<file path="src/rtl/axi_lite_aw_rr_arbiter.sv">
// Round-robin arbiter muxing NUM_REQ AXI-lite write-address channels into one registered output beat.
// Latency: requester handshake in cycle N gives m_awvalid in cycle N+1; one beat per cycle sustained.
// Backpressure: m_awready low while full holds the beat stable and deasserts every req_awready.
module axi_lite_aw_rr_arbiter #(
    parameter int NUM_REQ = 4,
    parameter int ADDR_W  = 32,
    localparam int ID_W   = $clog2(NUM_REQ)
) (
    input  logic                      clk,
    input  logic                      reset_n,
    input  logic [NUM_REQ*ADDR_W-1:0] req_awaddr,
    input  logic [NUM_REQ-1:0]        req_awvalid,
    output logic [NUM_REQ-1:0]        req_awready,
    output logic [ADDR_W-1:0]         m_awaddr,
    output logic                      m_awvalid,
    input  logic                      m_awready,
    output logic [ID_W-1:0]           m_awid,
    output logic [ID_W-1:0]           rr_ptr
);

    typedef enum logic {EMPTY = 1'b0, FULL = 1'b1} state_t;

    state_t          state;
    logic            can_accept;
    logic            win_vld;
    logic [ID_W-1:0] win_idx;
    logic [ID_W-1:0] nxt_ptr;
    logic [ID_W:0]   scan_idx;

    // Scan from the highest offset down so the last hit is the first valid at or after rr_ptr.
    always_comb begin
        win_vld  = 1'b0;
        win_idx  = '0;
        scan_idx = '0;
        for (int i = NUM_REQ - 1; i >= 0; i--) begin
            scan_idx = {1'b0, rr_ptr} + (ID_W+1)'(i);
            if (scan_idx >= (ID_W+1)'(NUM_REQ)) begin
                scan_idx = scan_idx - (ID_W+1)'(NUM_REQ);
            end
            if (req_awvalid[scan_idx[ID_W-1:0]]) begin
                win_vld = 1'b1;
                win_idx = scan_idx[ID_W-1:0];
            end
        end
    end

    assign nxt_ptr = (win_idx == ID_W'(NUM_REQ - 1)) ? '0 : win_idx + ID_W'(1);

    // Gated by reset_n so no requester sees a handshake the held-in-reset register would drop.
    assign can_accept = reset_n & ((state == EMPTY) | m_awready);

    always_comb begin
        req_awready = '0;
        if (can_accept && win_vld) begin
            req_awready[win_idx] = 1'b1;
        end
    end

    always_ff @(posedge clk or negedge reset_n) begin
        if (!reset_n) begin
            state    <= EMPTY;
            m_awaddr <= '0;
            m_awid   <= '0;
            rr_ptr   <= '0;
        end else if (can_accept) begin
            if (win_vld) begin
                state    <= FULL;
                m_awaddr <= req_awaddr[win_idx*ADDR_W +: ADDR_W];
                m_awid   <= win_idx;
                rr_ptr   <= nxt_ptr;
            end else begin
                state <= EMPTY;
            end
        end
    end

    assign m_awvalid = (state == FULL);

endmodule

</file>
<file path="config.mk">
export PLATFORM = ihp-sg13g2
export DESIGN_NAME = axi_lite_aw_rr_arbiter
export DESIGN_NICKNAME = d
export VERILOG_FILES = /design/src/rtl/axi_lite_aw_rr_arbiter.sv
export SDC_FILE = /design/constraint.sdc
export NUM_CORES = 1
export LEC_CHECK = 0
export BUFFER_PORTS_ARGS = -buffer_cell sg13g2_buf_4
export CAP_MARGIN = 20
export CORE_MARGIN = 20
export CORE_UTILIZATION = 40
export DETAILED_ROUTE_END_ITERATION = 8
export PLACE_DENSITY = 0.74
export RECOVER_POWER = 25
export SLEW_MARGIN = 40
export SYNTH_ARGS = -nofsm -noshare
export SYNTH_HDL_FRONTEND = slang
export SYNTH_SLANG_ARGS = --single-unit
</file>
<file path="constraint.sdc">
create_clock -name clk -period 1.4 [get_ports clk]
set_input_delay 0.14 -clock clk [delete_from_list [all_inputs] [get_ports clk]]
set_output_delay 0.14 -clock clk [all_outputs]
set_load 0.03 [all_outputs]
</file>
After elaboration in Yosys (flattened, before gate mapping). Index checks and enable logic that the tools add are counted.

Register bits after elaboration: 37. Logic and storage cells: 55.

Equality and inequality tests: 1. Muxes and demuxes: 25. Bitwise operators: 3. Add/sub/neg operators: 8. Reduce and logical (&&, ||, !) cells: 3. Shifts and indexed selects: 1. Order comparisons: 10.

Operator list (number): $shiftx A128 B8 Y32 (1); $mux W2 (9); $lt A2 B3 Y1 const B (5); $mux W1 (10); $ge A3 B3 Y1 const B (3); $bmux W1 S2 (4); $sub A2 B1 Y2 const B (4); $add A2 B2 Y3 const B (2); $mux W4 (1); $add A2 B1 Y3 const B (1); $ge A2 B3 Y1 const B (1); $add A2 B1 Y2 const B (1); $demux W1 S2 (1); $eq A2 B2 Y1 const B (1); $ge A2 B1 Y1 const B (1); $logic_and A1 B1 Y1 (2); $reduce_and A2 Y1 (1); $and A1 B1 Y1 (1); $not A1 Y1 (1); $or A1 B1 Y1 (1).

Longest topological paths before layout.
Word-level depth: 14. Mapped depth: 7. Mapped depth without buffers: 5.

Worst setup path after synthesis. Ideal clock, no wire load.

Kind: register -> register. Start point: register rr_ptr[1]. End point: register m_awaddr[12]. Stages on the path, launching flop included: 8. Setup slack: 0.096 ns. Setup time: 0.122 ns. Required time: 1.278 ns. Data arrival time: 1.181 ns. Path through: dfrbpq_1 mux2_1 nor2b_1 or3_1 buf_8 buf_16 mux4_1 mux2_1.

Word-level cells in the longest chain between the ends: 10. Elaborated cells between the ends (all ways): 33. Those cells by class: 7 x add/sub; 4 x order compare; 1 x shift; 20 x mux; 1 x reduce/logical.

Ends and longest elaborated chain: start: declaration (line 18) `output logic [ID_W-1:0] rr_ptr`; start signal: assignment (line 70) `rr_ptr <= nxt_ptr;`; $add A2 B2 Y3 (line 36) `scan_idx = {1'b0, rr_ptr} + (ID_W+1)'(i);`; $ge A3 B3 Y1 or $sub A2 B1 Y2 (tied branches) (line 37, 38); $mux W2 (line 37) `if (scan_idx >= (ID_W+1)'(NUM_REQ)) begin`; $bmux W1 S2 (line 40) `if (req_awvalid[scan_idx[ID_W-1:0]]) begin`; $mux W1 (not written as such) (line 40); $mux W2 or $mux W1 (tied branches) (4 in series) (line 40); $shiftx A128 B8 Y32 or $reduce_and A2 Y1 (tied branches); end signal: assignment (line 68) `m_awaddr <= req_awaddr[win_idx*ADDR_W +: ADDR_W];`; end: declaration (line 14) `output logic [ADDR_W-1:0] m_awaddr,`.

Parallel ways exist; a longest one is shown, timed or not. The select of a mux whose other input is x is not followed. A chain may end at the register's enable or synchronous reset.

Worst setup path in the final report.
Start point: register rr_ptr[0]. End point: output port req_awready[0].

Word-level cells in the longest chain between the ends: 14. Elaborated cells between the ends (all ways): 38. Those cells by class: 7 x add/sub; 6 x order compare; 23 x mux; 2 x reduce/logical.

Ends and longest elaborated chain: $add A2 B2 Y3 (line 36); $ge A3 B3 Y1 or $sub A2 B1 Y2 (tied branches) (line 37, 38); $mux W2 (line 37); $bmux W1 S2 (line 40); $mux W1 (not written as such) (line 40); $mux W2 (4 in series) (line 40); $lt A2 B3 Y1 (not written as such) or $ge A2 B1 Y1 (tied branches) (line 55) `req_awready[win_idx] = 1'b1;`; $logic_and A1 B1 Y1 (not written as such) (line 55); $mux W1 (not written as such) (line 55); $demux W1 S2 (line 55); $mux W4 * (line 54) `if (can_accept && win_vld) begin`; end: declaration (line 13) `output logic [NUM_REQ-1:0] req_awready,`.

Every way passes the cells marked *; elsewhere a longest branch is shown, timed or not. The select of a mux whose other input is x is not followed.

==> impl_results.md <==
* R2R setup slack at 0.10 ns
* Worst vdd ir at 6.59 mV
* Sequential share of the synthesized area at 40.0%
* Syn Area/Cell at 21.0 um^2
* Syn Inst Count at 216
* Reg2Reg Capture Point: m_awaddr[5]$_DFFE_PN0P_
* Final ANT Viol Nets at 0
* Synth top area share at 40.0%
* First drt pass iteration count at 4
* Hold Path Depth at 3
* Full die area at 21400 um^2
* Post-route cell area at 7400 um^2
* Synth Flop Type: dfrbpq_1
* Final min period at 1.31 ns
* Number of I/O pins at 176
* Die H at 146 um
* Power Density at 615 nW/um^2
* Initial antenna violation count at 0
* Max_slew headroom at 87.3%
* Setup CP Type: reg -> out
* Status: completed
* Synth-to-Final Area Change at 63.4%
* Crit-path max FO at 5
* Fmax at 766 MHz
* Max_cap viols at 0
* WL final at 14800 um
* DRC violations left at 0
* CTS Buf Count at 9
* N_taps at 0
* Metal4 wire length at 225 um
* Top delay family on crit path: simple AND/OR/NAND/NOR gates
* Root Driver: buf_4
* RePlAce Congestion at 0.618
* Hold Slack at 0.155 ns
* Share of layout cells above drive strength 1 at 46.9%
* Top post-synthesis cells by area: dfrbpq_1 40%, mux4_1 16%, mux2_1 13%, nand3b_1 7.3%, a221oi_1 4.8%
* Type of the tightest min-delay check: in -> reg
* Total number of vias at 2510
* ANT cells at 0
* Hold_sp: req_awaddr[32]
* Hold_buf cts at 0
* Clock sinks at 37
* Endpoint class of the critical path: output port
* Hold path endpoint: m_awaddr[0]$_DFFE_PN0P_
* Initial Util at 41.8%
* Largest stage delay, worst path at 0.22 ns
* Vias in the first global route at 2768
* Mapped Area at 4530 um^2
* Latest clock arrival within the worst-skew pair at 0.22 ns
* GR Util All Layers at 9.31%
* Fin. max-slew vios at 0
* Metal2 Routed Length at 8340 um
* Wire length per cell at 33.9 um
* Reg clk slew, reported paths at 0.05 ns
* Critical path required time at 1.26 ns
* Post-synth top cells: 37 x dfrbpq_1, 33 x mux2_1, 26 x nand3b_1
* Max-fanout violation count at 0
* RSZ-0062 raised after global routing: false
* Lkg Pwr at 286 nW
* Clock buffer depth at 2
* Cells on worst reg2reg path at 8
* Slew @ Worst Pin at 0.319 ns
* Buf+Inv Stages, Crit Path at 3
* Worst R2R Start: rr_ptr[0]$_DFFE_PN0P_
* Largest area contributor in the netlist: dfrbpq_1
* Clk_skew at 0.00507 ns
* Port bufs at 175
* TritonCTS clock tree: done
* Vias per cell at 5.77
* Synth warn at 1
* Fin nets at 569
* Critical Path AT at 1.17 ns
* Post-route setup TNS at 0 ns
* Syn Nets at 351
* Largest net degree at the start of global routing at 9
* Placed Area at 7200 um^2
* Pre-CTS setup slack at 0.00683 ns
* Worst path depth at 6
* PnR Total Power at 4.55 mW
* Horiz. Die Dim at 146 um
* Crit path cell chain: inv_1 -> or3_1 -> nand3_1 -> buf_1 -> nor2b_1 -> buf_4
* Endpoints failing setup at 0
* Flops & latches, synth at 37
* H-tree depth at 3
* Final period utilization at 93.3%
* Row cnt at 27
* Top-count cell post-synth: dfrbpq_1
* Detail Placement HPWL at 12900 um
* Startpoint Class: flip-flop
* CP max-delay cell: dfrbpq_1
* Final hold vios at 0
* Total overflow reported by the global router at 0
* Drt first-iter violations at 95
* Core ar. at 10800 um^2
* First-pass GRT wire length at 21600 um
* Metal3 routed wirelength at 6190 um
* Synth cell types at 28
* Setup slack after layout at 0.0943 ns
==> worst max-delay path by stage <==
stage	to	startpoint	slack [ns]
after floorplan	m_awaddr[12]$_DFFE_PN0P_	rr_ptr[1]$_DFFE_PN0P_	0.1
after global placement	m_awaddr[5]$_DFFE_PN0P_	rr_ptr[0]$_DFFE_PN0P_	0.06
after detailed placement	m_awaddr[5]$_DFFE_PN0P_	rr_ptr[1]$_DFFE_PN0P_	0.007
after CTS	req_awready[2]	rr_ptr[1]$_DFFE_PN0P_	0.01
after global routing	req_awready[3]	m_awvalid$_DFFE_PN0P_	0.001
final	req_awready[0]	rr_ptr[0]$_DFFE_PN0P_	0.09
==> routing by layer <==
| metal | vias up | share of wire (%) | GRT usage (%) |
|---|---|---|---|
| Metal1 | 1313 | - | - |
| Metal5 | - | 0 | 0 |
| Metal3 | 24 | 42 | 13.8 |
| Metal4 | 0 | 1.5 | 0 |
| Metal2 | 1173 | 57 | 24.9 |
==> flip-flops by register name, summed over array words and instances (netlist names) <==
register / cells
m_awvalid: 1
m_awaddr: 32
m_awid: 2
rr_ptr: 2
==> worst reg2reg max path: cells and delay by family (launching register included) <==
family,cells,stage delay (ns)
AND/OR/NAND/NOR,1,0.09
flip-flops,1,0.22
buffers and inverters,4,0.50
AO/OA/AOI/OAI,2,0.26
multiplexers,1,0.11
==> cells in the final DEF, fill, tap and decap left out <==
master	instances
buf_4	180
buf_1	41
dfrbpq_1	36
mux2_1	33
nand3b_1	26
inv_1	20
mux4_1	19
a221oi_1	15
a22oi_1	14
buf_2	12
nor2b_1	5
o21ai_1	4
nor2_1	4
buf_8	4
nand2_1	3
a21oi_1	3
nor2b_2	2
a21o_1	2
nor3_2	2
nor4_1	1
or3_1	1
nand3_1	1
and2_1	1
or3_2	1
nand2_2	1
or2_2	1
nand2b_1	1
or2_1	1
dfrbpq_2	1
==> area by class of cell <==
type	instances	area, um^2
fill	510	3430
inverter	17	92.5
sequential	37	1810
multi-input combinational	141	2360
timing repair buffer	228	2980
clock buffer	9	131
clock inverter	3	16.3
==> cells by family (layout without fill, tap and decap cells) <==
kind of cell | after synthesis | after routing | share of synthesized area (%)
AO/OA/AOI/OAI | 38 | 38 | 10.1
multiplexers | 52 | 52 | 29.2
buffers and inverters | 38 | 257 | 8.09
flip-flops | 37 | 37 | 40.0
AND/OR/NAND/NOR | 51 | 51 | 12.5
==> stage by stage <==
stage                     util (%)  std cells
after floorplan                  -        216
after detailed placement      66.5        415
after global placement        66.5        415
final                         68.3        435
after global routing          68.3        435
after CTS                     68.1        429
==> timing repair <==
item                                    CTS  global route
pin swaps                                 2             2
hold endpoints to repair                  0             0
gates resized for setup                   1             7
setup buffers                             3             6
endpoints found under the setup margin    3            30
==> where the power goes <==
group          total (mW)  internal [mW]  switching (mW)
registers            2.00           1.87           0.132
logic                2.04           1.12           0.915
clock network       0.507          0.242           0.264
total                4.55           3.24            1.31
Note: power is estimated with default switching activity, not from simulation.
